## src/rtl/sap_serial_pkg.sv

```systemverilog
// Shared constants for the SAP-U serial path (transmitter now, receiver later).
// State encodings, line levels and a width helper for the bit timer.
package sap_serial_pkg;

  localparam logic [2:0] ST_IDLE   = 3'd0;
  localparam logic [2:0] ST_START  = 3'd1;
  localparam logic [2:0] ST_DATA   = 3'd2;
  localparam logic [2:0] ST_PARITY = 3'd3;
  localparam logic [2:0] ST_STOP   = 3'd4;

  localparam logic LINE_IDLE  = 1'b1;
  localparam logic LINE_START = 1'b0;

  // Timer width is max(1, clog2(clks_per_bit)) so a 1-clock bit still has a counter.
  function automatic int timer_width(input int clks_per_bit);
    return (clks_per_bit > 1) ? $clog2(clks_per_bit) : 1;
  endfunction

endpackage

```

## src/rtl/serial_tx_bit_timer.sv

```systemverilog
// bit_timer: free-running 0..CLKS_PER_BIT-1 counter with synchronous clear.
// o_tick marks the last cycle of a serial bit.
module bit_timer
  import sap_serial_pkg::*;
#(
  parameter int CLKS_PER_BIT = 4
) (
  input  logic clk,
  input  logic rst_n,
  input  logic i_clear,
  output logic o_tick
);

  localparam int TW = timer_width(CLKS_PER_BIT);
  localparam logic [TW-1:0] LAST = TW'(CLKS_PER_BIT - 1);

  logic [TW-1:0] r_cnt;

  assign o_tick = (r_cnt == LAST);

  // Count up, wrap at the end of each bit, hold at zero while cleared.
  always_ff @(posedge clk or negedge rst_n) begin
    if (!rst_n) begin
      r_cnt <= '0;
    end else if (i_clear || o_tick) begin
      r_cnt <= '0;
    end else begin
      r_cnt <= r_cnt + TW'(1);
    end
  end

endmodule

```

## src/rtl/serial_tx.sv

```systemverilog
// serial_tx: framed parallel-to-serial transmitter (start, data LSB-first,
// optional even parity, stop). Parity is compiled in with SERIAL_TX_PARITY_EN.
// o_tx / o_not_tx are registered from the next-state decode so the line
// changes in the cycle right after the edge that moves the FSM.
module serial_tx
  import sap_serial_pkg::*;
#(
  parameter int DATA_WIDTH   = 8,
  parameter int CLKS_PER_BIT = 4
) (
  input  logic                  clk,
  input  logic                  rst_n,
  input  logic [DATA_WIDTH-1:0] i_data,
  input  logic                  i_valid,
  output logic                  o_ready,
  output logic                  o_tx,
  output logic                  o_not_tx,
  output logic                  o_busy
);

  localparam int IW = $clog2(DATA_WIDTH + 1);
  localparam logic [IW-1:0] LAST_IDX = IW'(DATA_WIDTH - 1);

  logic [2:0]            r_state;
  logic [DATA_WIDTH-1:0] r_shift;
  logic [IW-1:0]         r_idx;
  logic                  r_tx;
  logic                  r_not_tx;

  logic [2:0]            w_state_nxt;
  logic [DATA_WIDTH-1:0] w_shift_nxt;
  logic [IW-1:0]         w_idx_nxt;
  logic                  w_tx_nxt;
  logic                  w_tick;
  logic                  w_accept;

`ifdef SERIAL_TX_PARITY_EN
  logic r_par;
`endif

  assign o_ready  = (r_state == ST_IDLE);
  assign o_busy   = (r_state != ST_IDLE);
  assign o_tx     = r_tx;
  assign o_not_tx = r_not_tx;
  assign w_accept = (r_state == ST_IDLE) && i_valid;

  bit_timer #(
    .CLKS_PER_BIT(CLKS_PER_BIT)
  ) u_bit_timer (
    .clk    (clk),
    .rst_n  (rst_n),
    .i_clear(r_state == ST_IDLE),
    .o_tick (w_tick)
  );

  // Next-state, shift-register and index decode.
  always_comb begin
    w_state_nxt = r_state;
    w_shift_nxt = r_shift;
    w_idx_nxt   = r_idx;
    case (r_state)
      ST_IDLE: begin
        if (i_valid) begin
          w_state_nxt = ST_START;
          w_shift_nxt = i_data;
        end
      end
      ST_START: begin
        if (w_tick) begin
          w_state_nxt = ST_DATA;
          w_idx_nxt   = '0;
        end
      end
      ST_DATA: begin
        if (w_tick) begin
          w_shift_nxt = r_shift >> 1;
          w_idx_nxt   = r_idx + IW'(1);
          if (r_idx == LAST_IDX) begin
`ifdef SERIAL_TX_PARITY_EN
            w_state_nxt = ST_PARITY;
`else
            w_state_nxt = ST_STOP;
`endif
          end
        end
      end
`ifdef SERIAL_TX_PARITY_EN
      ST_PARITY: begin
        if (w_tick) w_state_nxt = ST_STOP;
      end
`endif
      ST_STOP: begin
        if (w_tick) w_state_nxt = ST_IDLE;
      end
      default: w_state_nxt = ST_IDLE;
    endcase
  end

  // Line level for the state being entered, registered below.
  always_comb begin
    w_tx_nxt = LINE_IDLE;
    case (w_state_nxt)
      ST_START:  w_tx_nxt = LINE_START;
      ST_DATA:   w_tx_nxt = w_shift_nxt[0];
`ifdef SERIAL_TX_PARITY_EN
      ST_PARITY: w_tx_nxt = r_par;
`endif
      default:   w_tx_nxt = LINE_IDLE;
    endcase
  end

  // FSM, datapath and registered line outputs.
  always_ff @(posedge clk or negedge rst_n) begin
    if (!rst_n) begin
      r_state  <= ST_IDLE;
      r_shift  <= '0;
      r_idx    <= '0;
      r_tx     <= LINE_IDLE;
      r_not_tx <= ~LINE_IDLE;
    end else begin
      r_state  <= w_state_nxt;
      r_shift  <= w_shift_nxt;
      r_idx    <= w_idx_nxt;
      r_tx     <= w_tx_nxt;
      r_not_tx <= ~w_tx_nxt;
    end
  end

`ifdef SERIAL_TX_PARITY_EN
  // Even parity taken from the word as latched at the handshake.
  always_ff @(posedge clk or negedge rst_n) begin
    if (!rst_n) begin
      r_par <= 1'b0;
    end else if (w_accept) begin
      r_par <= ^i_data;
    end
  end
`else
  logic w_unused;
  assign w_unused = w_accept;
`endif

endmodule

```

## config.mk

```make
export PLATFORM = asap7
export DESIGN_NAME = serial_tx
export DESIGN_NICKNAME = d
export VERILOG_FILES = /design/src/rtl/sap_serial_pkg.sv /design/src/rtl/serial_tx_bit_timer.sv /design/src/rtl/serial_tx.sv
export SDC_FILE = /design/constraint.sdc
export NUM_CORES = 1
export LEC_CHECK = 0
export ABC_AREA = 1
export BUFFER_PORTS_ARGS = -buffer_cell BUFx4_ASAP7_75t_R
export CORE_MARGIN = 1
export CORE_UTILIZATION = 33
export CORNER = WC
export CTS_CLUSTER_SIZE = 30
export DETAILED_ROUTE_END_ITERATION = 16
export PLACE_DENSITY_LB_ADDON = 0.08
export SLEW_MARGIN = 20
export SYNTH_ARGS = -nofsm -noshare
export SYNTH_HDL_FRONTEND = slang
export SYNTH_HIERARCHICAL = 1
export SYNTH_MINIMUM_KEEP_SIZE = 0
export SYNTH_SLANG_ARGS = --single-unit
```

## constraint.sdc

```tcl
# times in ps, capacitances in fF
create_clock -name clk -period 455 [get_ports clk]
set_clock_uncertainty 10 [all_clocks]
set_input_delay 22.75 -clock clk [delete_from_list [all_inputs] [get_ports clk]]
set_output_delay 22.75 -clock clk [all_outputs]
set_load 2 [all_outputs]
```

==> impl_metrics.prom, run 1 <==
# TYPE chip_impl_metric gauge
chip_impl_metric{name="timing_max_transition_violations_final",unit=""} 0
chip_impl_metric{name="final.hold.worst_slack",unit="ps"} 5.63
chip_impl_metric{name="floorplan.initialDensity",unit="%"} 33.8
chip_impl_metric{name="chipWidth",unit="microns"} 9.43
chip_impl_metric{name="design.core.area",unit="sq um"} 53.9
chip_impl_metric{name="vdd_drop_max",unit="mV"} 1.72
chip_impl_metric{name="power-per-cell-area",unit="mW/mm^2"} 8750
chip_impl_metric{name="num_antenna_cells",unit=""} 0
chip_impl_metric{name="first_iter_violations",unit=""} 3
chip_impl_metric{name="max_stage_delay",unit="ps"} 157
chip_impl_metric{name="required",unit="ps"} 422
chip_impl_metric{name="detailroute.via_count",unit=""} 1169
chip_impl_info{name="min-delay-path-class",value="primary input to async pin"} 1
chip_impl_metric{name="nNetsFinal",unit=""} 190
chip_impl_info{name="worstPathCellList",value="NAND2x2, NOR2x2, BUFx4"} 1
chip_impl_metric{name="setup_viol",unit=""} 0
chip_impl_info{name="path_delay_family",value="flip-flops"} 1
chip_impl_metric{name="crit_arrival",unit="ps"} 388
chip_impl_info{name="crit_type",value="register to output pin"} 1
chip_impl_metric{name="cts_setup_buffers",unit=""} 0
chip_impl_metric{name="clk_latency",unit="ps"} 70
chip_impl_info{name="cts_tree",value="built"} 1
chip_impl_info{name="mostFrequentLayoutCells",value="22 x BUFx2, 19 x NAND2x1, 19 x DFFASRHQNx1, 19 x TIEHIx1, 18 x INVx1"} 1
chip_impl_metric{name="gpl.final_weighted_congestion",unit=""} 0.542
chip_impl_metric{name="maxSlewHeadroom",unit="%"} 53.8
chip_impl_metric{name="route.detailed.wl_per_inst",unit="microns"} 1.30
chip_impl_info{name="rsz0062_at_grt",value="false"} 1
chip_impl_metric{name="cellLeakagePower",unit="nW"} 203
chip_impl_info{name="timing.critical_path.slowest_stage_cell",value="DFFASRHQNx1"} 1
chip_impl_metric{name="max_cap_viol_count",unit=""} 0
chip_impl_metric{name="fmax",unit="MHz"} 2370
chip_impl_metric{name="worst-slew-pin-transition",unit="ps"} 148
chip_impl_metric{name="numPortBuffers",unit=""} 14
chip_impl_metric{name="grt_use_total",unit="%"} 4.53
chip_impl_metric{name="largest_net_degree_at_the_start_of_global_routing",unit=""} 20
chip_impl_metric{name="io_pins",unit=""} 15
chip_impl_metric{name="design.die.area",unit="sq um"} 88.9
chip_impl_metric{name="cts.htree.levels",unit=""} 1
chip_impl_info{name="commonest_non_fill_non_tap_cell_in_the_layout",value="BUFx2"} 1
chip_impl_metric{name="vias_per_cell",unit=""} 5.04
chip_impl_metric{name="period_minus_slack",unit="ps"} 421
chip_impl_metric{name="place_hpwl",unit="microns"} 240
chip_impl_metric{name="final-hold-violation-count",unit=""} 0
chip_impl_metric{name="fin_setup_tns",unit="ps"} 0
chip_impl_info{name="run_status",value="complete, no violations"} 1
chip_impl_metric{name="detail_route.wirelength",unit="microns"} 302
chip_impl_metric{name="yosysSeqAreaShare",unit="%"} 39.5
chip_impl_metric{name="tritoncts_num_sinks",unit=""} 19
chip_impl_metric{name="drcViolationCount",unit=""} 0
chip_impl_metric{name="final_util",unit="%"} 42.6
chip_impl_metric{name="final_antenna_net_count",unit=""} 0
chip_impl_info{name="postSynth.topFlopCell",value="DFFASRHQNx1"} 1
chip_impl_info{name="cts_root_buf",value="BUFx2"} 1
chip_impl_metric{name="clock_path_buffers",unit=""} 2
chip_impl_metric{name="yosysWarnings",unit=""} 33
chip_impl_metric{name="synth_cell_type_count",unit=""} 25
chip_impl_metric{name="synthToLayoutAreaGrowth",unit="%"} 26.2
chip_impl_metric{name="number_of_global_route_vias_before_repair",unit=""} 1130
chip_impl_metric{name="ys_async_sr_fraction",unit="%"} 100
chip_impl_info{name="timing.critical_path.from_type",value="register"} 1
chip_impl_info{name="endpoint_kind",value="output pin"} 1
chip_impl_metric{name="first_pass_grt_wire_length",unit="microns"} 497
chip_impl_info{name="synth_comb_area_leader",value="simple AND/OR/NAND/NOR gates"} 1
chip_impl_metric{name="postSynthAreaPerCell",unit="sq um"} 0.141
chip_impl_metric{name="syn-instance-count",unit=""} 129
chip_impl_metric{name="path_buf_inv",unit=""} 1
chip_impl_metric{name="cts_inserted_buffers",unit=""} 3
chip_impl_metric{name="area_fraction_in_and_or_nand_and_nor_cells_after_synthesis",unit="%"} 32.2
chip_impl_metric{name="grt_overflow_total",unit=""} 0
chip_impl_metric{name="cts-resized-gates",unit=""} 0
chip_impl_metric{name="synth.ff_latch_count",unit=""} 19
chip_impl_metric{name="layout-drive-gt1-share",unit="%"} 32.0
chip_impl_metric{name="timing.critical_path.fanout_max",unit=""} 7
chip_impl_metric{name="core.rowCount",unit=""} 27
chip_impl_metric{name="cts_hold_repair.buffers",unit=""} 16
chip_impl_metric{name="die_boundary_height",unit="microns"} 9.43
chip_impl_metric{name="synth.cell_area",unit="sq um"} 18.2
chip_impl_metric{name="fraction_of_synthesized_cell_area_in_xor_and_xnor_cells",unit="%"} 0.880
chip_impl_metric{name="first_pass_iteration_count_of_the_detailed_router",unit=""} 3
chip_impl_metric{name="fin_crit_sh",unit="%"} 92.6
chip_impl_metric{name="arithmetic_cell_share_of_the_synthesized_area_counting_full_adders_half_adders_and_majority_gates",unit="%"} 0
chip_impl_metric{name="synth-compound-area-share",unit="%"} 17.3
chip_impl_metric{name="clk_transition_reported_paths",unit="ps"} 57
-- Yosys cell counts (2+ instances only) --
cell type,n,area share (%)
AND2x2,5,2.4
AO21x1,2,0.96
BUFx6f,2,1.6
INVx2,3,0.96
NOR2x2,5,4.0
AND3x1,2,0.96
NAND2x2,3,2.4
OAI21x1,13,8.3
NOR2x1,13,6.2
INVx1,18,4.3
NAND2x1,19,9.1
TIEHIx1,2,0.48
AOI22x1,6,4.8
DFFASRHQNx1,19,40
NAND3x1,3,2.6
AOI21x1,5,3.2
-- cell families after synthesis --
logic type / Yosys count
other cells: 2
simple gates: 55
xor+xnor: 1
flops: 19
compound gates: 26
buf+inv: 26
-- worst register-to-register path, stage by stage (launching register included) --
cell         delay [ps]
DFFASRHQNx1         157
NAND2x2              60
NOR3x1               51
NOR2x2               40
NAND2x1              24
OAI21x1              14
-- path summary, 6_finish.rpt --
kind	startpoint	end	slack, ps	cells after the start
max	r_state[2]	o_ready	34	3
min	rst_n	r_state[2]	6	3
max reg2reg	r_state[2]	r_idx[3]	68	5
min reg2reg	r_idx[1]	r_idx[1]	83	1
max in group asynchronous	rst_n	o_tx	354	3
min in group clk	i_data[0]	r_shift[0]	7	5
-- where the power goes --
part	internal (W)	total [W]	leakage (nW)	switching [W]
sequential	0.0000565	0.0000688	42.2	0.0000123
clock	0.0000125	0.0000251	7.07	0.0000126
combinational	0.0000432	0.000107	153	0.0000638
total	0.000112	0.000201	203	0.0000887
-- stage by stage --
stage | std cells | area [sq um] | setup slack (ps) | total power (W)
2_1_floorplan | 146 | 19.0 | 76.7 | 0.000160
3_3_place_gp | 212 | 21.4 | 77.9 | 0.000176
3_5_place_dp | 212 | 21.4 | 71.5 | 0.000177
4_1_cts | 232 | 23.0 | 29.6 | 0.000204
5_1_grt | 232 | 23.0 | 17.9 | 0.000210
6_report | 232 | 23.0 | 33.9 | 0.000201
-- state kept, by name (all words and copies together), names as in the netlist --
| name | flops |
|---|---|
| r_shift | 8 |
| u_bit_timer/r_cnt | 2 |
| o_tx | 1 |
| o_not_tx | 1 |
| r_idx | 4 |
| r_state | 3 |
-- metal layers --
metal	track usage [%]	wire length, microns
M2	10.7	133
M3	8.77	147
M4	1.07	14
M5	1.41	6
M6	0	0
M7	0	0
-- area by class of cell --
type | instances | area, sq um
Multi-Input combinational cell | 82 | 9.19
Timing Repair Buffer | 33 | 2.81
Clock buffer | 4 | 0.423
Sequential cell | 19 | 7.20
Tap cell | 54 | 1.57
Inverter | 21 | 0.962
Tie cell | 19 | 0.831
Fill cell | 281 | 30.9
Power figures use the tool's default switching activity.
==> run 2, diff against run 1 <==
Settings changed: BUFFER_PORTS_ARGS -buffer_cell BUFx4_ASAP7_75t_R to default, DONT_BUFFER_PORTS from default to 1, MAX_ROUTING_LAYER from default to M5.
==> run 2 against run 1 <==
Against the previous run:
- the flow now finishes with violations (negative hold slack)
- register-to-register slack worse by 50 ps
- sequential share of layout area is 1.1 points higher
- core utilization decreased by 1.4 points
- global-route usage is 1.9 points higher
- combinational power is essentially flat
- first-iteration DRC count rose to 2.7 times the previous value
- cell area decreased by 3.3%
- largest power group unchanged
- die area unchanged
==> impl_metrics.prom, run 2 (synthesis gave the netlist of run 1 again) <==
# TYPE chip_impl_metric gauge
chip_impl_metric{name="drcViolationCount",unit=""} 0
chip_impl_metric{name="clk_latency",unit="ps"} 68
chip_impl_info{name="regMostFlops",value="r_shift"} 1
chip_impl_info{name="biggest_regs",value="r_shift x8, r_idx x4, r_state x3"} 1
chip_impl_metric{name="sum_of_routed_wire_segments_on_m2",unit="microns"} 133
chip_impl_metric{name="first_iter_violations",unit=""} 8
chip_impl_metric{name="power_frac_seq",unit="%"} 35.8
chip_impl_info{name="timing.critical_path.slowest_stage_cell",value="DFFASRHQNx1"} 1
chip_impl_info{name="timing.critical_path.from_type",value="register"} 1
chip_impl_metric{name="dr_wl_m4",unit="microns"} 29
chip_impl_metric{name="detailroute.via_count",unit=""} 1190
chip_impl_metric{name="clock_path_buffers",unit=""} 2
chip_impl_metric{name="num_antenna_cells",unit=""} 0
chip_impl_metric{name="cts_setup_buffers",unit=""} 0
chip_impl_metric{name="largest_net_degree_at_the_start_of_global_routing",unit=""} 20
chip_impl_metric{name="grt_use_total",unit="%"} 6.44
chip_impl_metric{name="gpl.final_weighted_congestion",unit=""} 0.543
chip_impl_metric{name="place_hpwl",unit="microns"} 235
chip_impl_metric{name="intPower",unit="W"} 0.000107
chip_impl_metric{name="max_cap_viol_count",unit=""} 0
chip_impl_metric{name="combPwrFrac",unit="%"} 54.5
chip_impl_metric{name="floorplan.initialDensity",unit="%"} 33.8
chip_impl_metric{name="die_boundary_height",unit="microns"} 9.43
chip_impl_metric{name="detail_route.wirelength",unit="microns"} 318
chip_impl_metric{name="chipWidth",unit="microns"} 9.43
chip_impl_metric{name="final_antenna_net_count",unit=""} 0
chip_impl_info{name="mostFrequentLayoutCells",value="34 x BUFx2, 19 x NAND2x1, 19 x DFFASRHQNx1, 19 x TIEHIx1, 18 x INVx1"} 1
chip_impl_metric{name="largest_reg_flops",unit=""} 8
chip_impl_metric{name="final.hold.worst_slack",unit="ps"} -0.766
chip_impl_metric{name="clock_power_share",unit="%"} 9.7
chip_impl_info{name="cp_common_cell",value="BUFx2"} 1
chip_impl_metric{name="final-hold-violation-count",unit=""} 3
chip_impl_metric{name="fmax",unit="MHz"} 2290
chip_impl_metric{name="nNetsFinal",unit=""} 187
chip_impl_info{name="cts_tree",value="built"} 1
chip_impl_metric{name="clk_transition_reported_paths",unit="ps"} 52
chip_impl_metric{name="fin_crit_sh",unit="%"} 96.1
chip_impl_metric{name="cts.htree.levels",unit=""} 1
chip_impl_metric{name="reg2reg_setup_slack",unit="ps"} 18
chip_impl_metric{name="fin_setup_tns",unit="ps"} 0
chip_impl_metric{name="crit_arrival",unit="ps"} 471
chip_impl_metric{name="final_util",unit="%"} 41.2
chip_impl_info{name="rsz0062_at_grt",value="false"} 1
chip_impl_metric{name="cts_inserted_buffers",unit=""} 3
chip_impl_metric{name="maxSlewHeadroom",unit="%"} 54.2
chip_impl_info{name="endpoint_kind",value="register"} 1
chip_impl_metric{name="timing.critical_path.fanout_max",unit=""} 6
chip_impl_metric{name="wl_m3",unit="microns"} 143
chip_impl_metric{name="design.core.area",unit="sq um"} 53.9
chip_impl_metric{name="first_pass_iteration_count_of_the_detailed_router",unit=""} 3
chip_impl_info{name="min-delay-path-class",value="primary input to async pin"} 1
chip_impl_metric{name="grt_overflow_total",unit=""} 0
chip_impl_metric{name="io_pins",unit=""} 15
chip_impl_metric{name="tritoncts_num_sinks",unit=""} 19
chip_impl_metric{name="worst-slew-pin-transition",unit="ps"} 146
chip_impl_info{name="worstPathCellList",value="NOR2x1, INVx2, NOR3x2, BUFx2, AOI22x1, BUFx2, NAND2x1, BUFx2"} 1
chip_impl_info{name="violations_in_the_final_reports",value="negative hold slack"} 1
chip_impl_metric{name="cellLeakagePower",unit="nW"} 190
chip_impl_metric{name="setup_viol",unit=""} 0
chip_impl_metric{name="first_pass_grt_wire_length",unit="microns"} 545
chip_impl_metric{name="period_minus_slack",unit="ps"} 437
chip_impl_metric{name="synthToLayoutAreaGrowth",unit="%"} 22.0
chip_impl_metric{name="number_of_global_route_vias_before_repair",unit=""} 1164
chip_impl_info{name="path_delay_family",value="buffers and inverters"} 1
chip_impl_metric{name="numPortBuffers",unit=""} 0
chip_impl_info{name="cts_root_buf",value="BUFx2"} 1
chip_impl_metric{name="route.detailed.wl_per_inst",unit="microns"} 1.39
chip_impl_metric{name="required",unit="ps"} 488
chip_impl_metric{name="layout-drive-gt1-share",unit="%"} 30.9
chip_impl_info{name="run_status",value="complete, but fails checks"} 1
chip_impl_metric{name="p_switching",unit="W"} 0.0000896
chip_impl_metric{name="core.rowCount",unit=""} 27
chip_impl_metric{name="path_buf_inv",unit=""} 4
chip_impl_metric{name="timing_max_transition_violations_final",unit=""} 0
chip_impl_metric{name="design.die.area",unit="sq um"} 88.9
chip_impl_metric{name="max_stage_delay",unit="ps"} 125
chip_impl_info{name="commonest_non_fill_non_tap_cell_in_the_layout",value="BUFx2"} 1
chip_impl_metric{name="vdd_drop_max",unit="mV"} 1.43
chip_impl_metric{name="switching_share",unit="%"} 45.6
chip_impl_metric{name="power-per-cell-area",unit="mW/mm^2"} 8840
chip_impl_metric{name="vias_per_cell",unit=""} 5.20
chip_impl_info{name="crit_type",value="register to register"} 1
-- run 2: cell count changes in the layout (fill, tap and decap cells not counted), sizes merged --
cell	delta
BUF	-3
-- run 2: power by group through the flow --
stage / combinational [W] / clock [W] / sequential (W)
floorplan: 0.0000946 / 0 / 0.0000655
global route: 0.000115 / 0.0000211 / 0.0000715
CTS: 0.000108 / 0.0000196 / 0.0000705
detailed placement: 0.0000944 / 0 / 0.0000714
finish: 0.000107 / 0.0000191 / 0.0000703
global placement: 0.0000940 / 0 / 0.0000712
-- run 2: tightest hold or removal path, cell delays in order --
cell	delay, ps
BUFx2	19
BUFx2	23
BUFx2	69
-- run 2: through the flow --
stage               hold WS, ps  cell area [sq um]  total power (W)  cells  worst slack, ps
finish                   -0.766               22.2         0.000196    229             17.7
detailed placement        -25.5               20.0         0.000166    198             75.3
floorplan                 -30.1               19.0         0.000160    146             76.7
global route               1.25               22.2         0.000207    229             7.66
CTS                       0.181               22.2         0.000198    228             20.4
global placement          -26.6               20.0         0.000165    198             79.3
-- run 2: layout make-up --
| cell class | instances | area, sq um |
|---|---|---|
| tie cells | 19 | 0.831 |
| inverters | 21 | 0.962 |
| repair buffers | 30 | 2.19 |
| flip-flops and latches | 19 | 7.20 |
| multi-input cells | 82 | 9.19 |
| well taps | 54 | 1.57 |
| clock buffers | 4 | 0.292 |
| fillers | 325 | 31.7 |
-- run 2: what timing repair did --
action                    CTS  global route
resized for setup           0             0
hold buffers               26             1
hold endpoints to repair   30             1
-- run 2: per-layer routing --
layer / GRT usage [%] / share of wire (%) / up-vias
M6: - / 0 / 0
M5: 2.00 / 3.5 / 0
M3: 8.77 / 45 / 52
M4: 1.72 / 9.1 / 11
M7: - / 0 / -
M1: - / - / 473
M2: 11.8 / 42 / 654
-- run 2: path summary, 6_finish.rpt --
check	to	startpoint	cells after the start
worst min register to register	r_idx[1]	r_idx[1]	1
min in group clk	r_shift[0]	i_valid	4
worst max register to register	r_shift[1]	u_bit_timer/r_cnt[0]	8
max in group asynchronous	o_tx	rst_n	3
worst min-delay path	r_idx[0]	rst_n	3
worst max-delay path	r_shift[1]	u_bit_timer/r_cnt[0]	8
==> run 3, diff against run 2 <==
Settings changed: MAX_ROUTING_LAYER M5 to default.
==> run 3 against run 2 <==
Against the previous run:
- the flow now finishes without violations
- die area is the same
- cell count is the same
- hold slack gained 2.3 ps
- sequential share of layout area is the same
- global-route usage shrank 1.6 points
- highest routed layer unchanged
==> impl_metrics.prom, run 3 (synthesis gave the netlist of run 1 again) <==
# TYPE chip_impl_metric gauge
chip_impl_info{name="timing.critical_path.from_type",value="register"} 1
chip_impl_metric{name="design.die.area",unit="sq um"} 88.9
chip_impl_info{name="min-delay-path-class",value="primary input to async pin"} 1
chip_impl_metric{name="period_minus_slack",unit="ps"} 435
chip_impl_info{name="biggest_regs",value="r_shift x8, r_idx x4, r_state x3"} 1
chip_impl_metric{name="vdd_drop_max",unit="mV"} 1.41
chip_impl_metric{name="first_iter_violations",unit=""} 24
chip_impl_info{name="cts_tree",value="built"} 1
chip_impl_metric{name="grt_use_total",unit="%"} 4.82
chip_impl_metric{name="clk_transition_reported_paths",unit="ps"} 51
chip_impl_metric{name="worst-slew-pin-transition",unit="ps"} 147
chip_impl_metric{name="cellLeakagePower",unit="nW"} 190
chip_impl_metric{name="synthToLayoutAreaGrowth",unit="%"} 22.0
chip_impl_metric{name="final-hold-violation-count",unit=""} 0
chip_impl_info{name="rsz0062_at_grt",value="false"} 1
chip_impl_metric{name="tritoncts_num_sinks",unit=""} 19
chip_impl_metric{name="num_antenna_cells",unit=""} 0
chip_impl_metric{name="cts_setup_buffers",unit=""} 0
chip_impl_metric{name="max_cap_viol_count",unit=""} 0
chip_impl_info{name="r2r_end",value="r_shift[5]"} 1
chip_impl_metric{name="gpl.final_weighted_congestion",unit=""} 0.497
chip_impl_metric{name="reg2reg_setup_slack",unit="ps"} 20
chip_impl_metric{name="stdcell_count",unit=""} 229
chip_impl_metric{name="largest_reg_flops",unit=""} 8
chip_impl_metric{name="numPortBuffers",unit=""} 0
chip_impl_metric{name="io_pins",unit=""} 15
chip_impl_metric{name="fmax",unit="MHz"} 2300
chip_impl_metric{name="fin_crit_sh",unit="%"} 95.7
chip_impl_metric{name="required",unit="ps"} 488
chip_impl_metric{name="timing.critical_path.fanout_max",unit=""} 6
chip_impl_metric{name="grt_overflow_total",unit=""} 0
chip_impl_metric{name="final_antenna_net_count",unit=""} 0
chip_impl_metric{name="placed_cells_incl_taps",unit=""} 198
chip_impl_info{name="commonest_non_fill_non_tap_cell_in_the_layout",value="BUFx2"} 1
chip_impl_metric{name="route.detailed.wl_per_inst",unit="microns"} 1.38
chip_impl_info{name="crit_type",value="register to register"} 1
chip_impl_metric{name="die_boundary_height",unit="microns"} 9.43
chip_impl_info{name="run_status",value="complete, no violations"} 1
chip_impl_metric{name="drcViolationCount",unit=""} 0
chip_impl_metric{name="setup_viol",unit=""} 0
chip_impl_metric{name="nNetsFinal",unit=""} 187
chip_impl_info{name="endpoint_kind",value="register"} 1
chip_impl_metric{name="power",unit="W"} 0.000197
chip_impl_metric{name="place_hpwl",unit="microns"} 235
chip_impl_metric{name="number_of_global_route_vias_before_repair",unit=""} 1174
chip_impl_metric{name="first_pass_grt_wire_length",unit="microns"} 542
chip_impl_metric{name="final_util",unit="%"} 41.2
chip_impl_metric{name="reg2reg_depth",unit=""} 8
chip_impl_metric{name="detailroute.via_count",unit=""} 1197
chip_impl_metric{name="first_pass_iteration_count_of_the_detailed_router",unit=""} 2
chip_impl_metric{name="cts.htree.levels",unit=""} 1
chip_impl_metric{name="design.core.area",unit="sq um"} 53.9
chip_impl_info{name="cts_root_buf",value="BUFx2"} 1
chip_impl_metric{name="core.rowCount",unit=""} 27
chip_impl_metric{name="dr_wl_m4",unit="microns"} 20
chip_impl_metric{name="fin_setup_tns",unit="ps"} 0
chip_impl_metric{name="fillers",unit=""} 306
chip_impl_metric{name="wl_m3",unit="microns"} 145
chip_impl_info{name="r2r-start",value="u_bit_timer/r_cnt[0]"} 1
chip_impl_metric{name="detail_route.wirelength",unit="microns"} 316
chip_impl_metric{name="sum_of_routed_wire_segments_on_m2",unit="microns"} 141
chip_impl_metric{name="floorplan.initialDensity",unit="%"} 33.8
chip_impl_metric{name="chipWidth",unit="microns"} 9.43
chip_impl_metric{name="largest_net_degree_at_the_start_of_global_routing",unit=""} 20
chip_impl_metric{name="power-per-cell-area",unit="mW/mm^2"} 8840
chip_impl_metric{name="maxSlewHeadroom",unit="%"} 54.1
chip_impl_metric{name="crit_arrival",unit="ps"} 468
chip_impl_metric{name="vias_per_cell",unit=""} 5.23
chip_impl_info{name="regMostFlops",value="r_shift"} 1
chip_impl_metric{name="timing_max_transition_violations_final",unit=""} 0
chip_impl_metric{name="cts_inserted_buffers",unit=""} 3
chip_impl_metric{name="clk_latency",unit="ps"} 67
chip_impl_info{name="mostFrequentLayoutCells",value="34 x BUFx2, 19 x NAND2x1, 19 x DFFASRHQNx1, 19 x TIEHIx1, 18 x INVx1"} 1
chip_impl_metric{name="clock_path_buffers",unit=""} 2
chip_impl_metric{name="layout-drive-gt1-share",unit="%"} 30.9
-- run 3: cell counts in the layout (fill, tap and decap cells not counted) --
No cell type changed its count.
-- run 3: stage by stage --
step / worst slack (ps) / instance area [sq um] / hold slack (ps)
floorplan: 76.7 / 19.0 / -30.1
global placement: 79.4 / 20.0 / -26.4
detailed placement: 75.5 / 20.0 / -25.9
CTS: 19.8 / 22.2 / 0.373
global route: 8.02 / 22.2 / 1.23
finish: 19.7 / 22.2 / 1.57
-- run 3: what timing repair did --
item	CTS	global route
setup endpoints to repair	0	0
hold buffers	26	1
gates resized for setup	0	0
endpoints found under the hold margin	30	1
-- run 3: worst max-delay path by stage --
stage,startpoint,to,slack [ps],cells after the start
2_1_floorplan,u_bit_timer/r_cnt[0],r_shift[1],77,6
3_3_place_gp,r_state[2],r_shift[2],79,5
3_5_place_dp,r_state[2],r_shift[1],76,5
4_1_cts,u_bit_timer/r_cnt[0],r_shift[1],20,8
5_1_grt,u_bit_timer/r_cnt[0],r_shift[1],8,8
6_report,u_bit_timer/r_cnt[0],r_shift[5],20,8
-- run 3: cell type report --
cell class | count | area [sq um] | area share, %
clock buffers | 4 | 0.292 | 1.31
inverters | 21 | 0.962 | 4.33
multi-input cells | 82 | 9.19 | 41.3
flip-flops and latches | 19 | 7.20 | 32.4
well taps | 54 | 1.57 | 7.08
tie cells | 19 | 0.831 | 3.74
repair buffers | 30 | 2.19 | 9.84
-- run 3: layer usage --
layer  GRT usage, %  part of all wire, %
M2             11.9                   45
M3             8.67                   46
M4             1.49                  6.3
M5             1.46                  2.5
M6                0                    0
M7                0                    0
-- run 3: power by group --
| group | switching (W) | internal [W] | total [W] |
|---|---|---|---|
| Combinational | 0.0000641 | 0.0000432 | 0.000107 |
| Sequential | 0.0000136 | 0.0000566 | 0.0000702 |
| Clock | 0.0000119 | 0.00000698 | 0.0000189 |
| Total | 0.0000896 | 0.000107 | 0.000197 |
-- run 3: critical path, cell delays in order (launching register included) --
cell and delay [ps]:
DFFASRHQNx1 125, NOR2x1 36, INVx2 35, NOR3x2 36, BUFx2 62, AOI22x1 24
BUFx2 36, NAND2x1 15, BUFx2 28
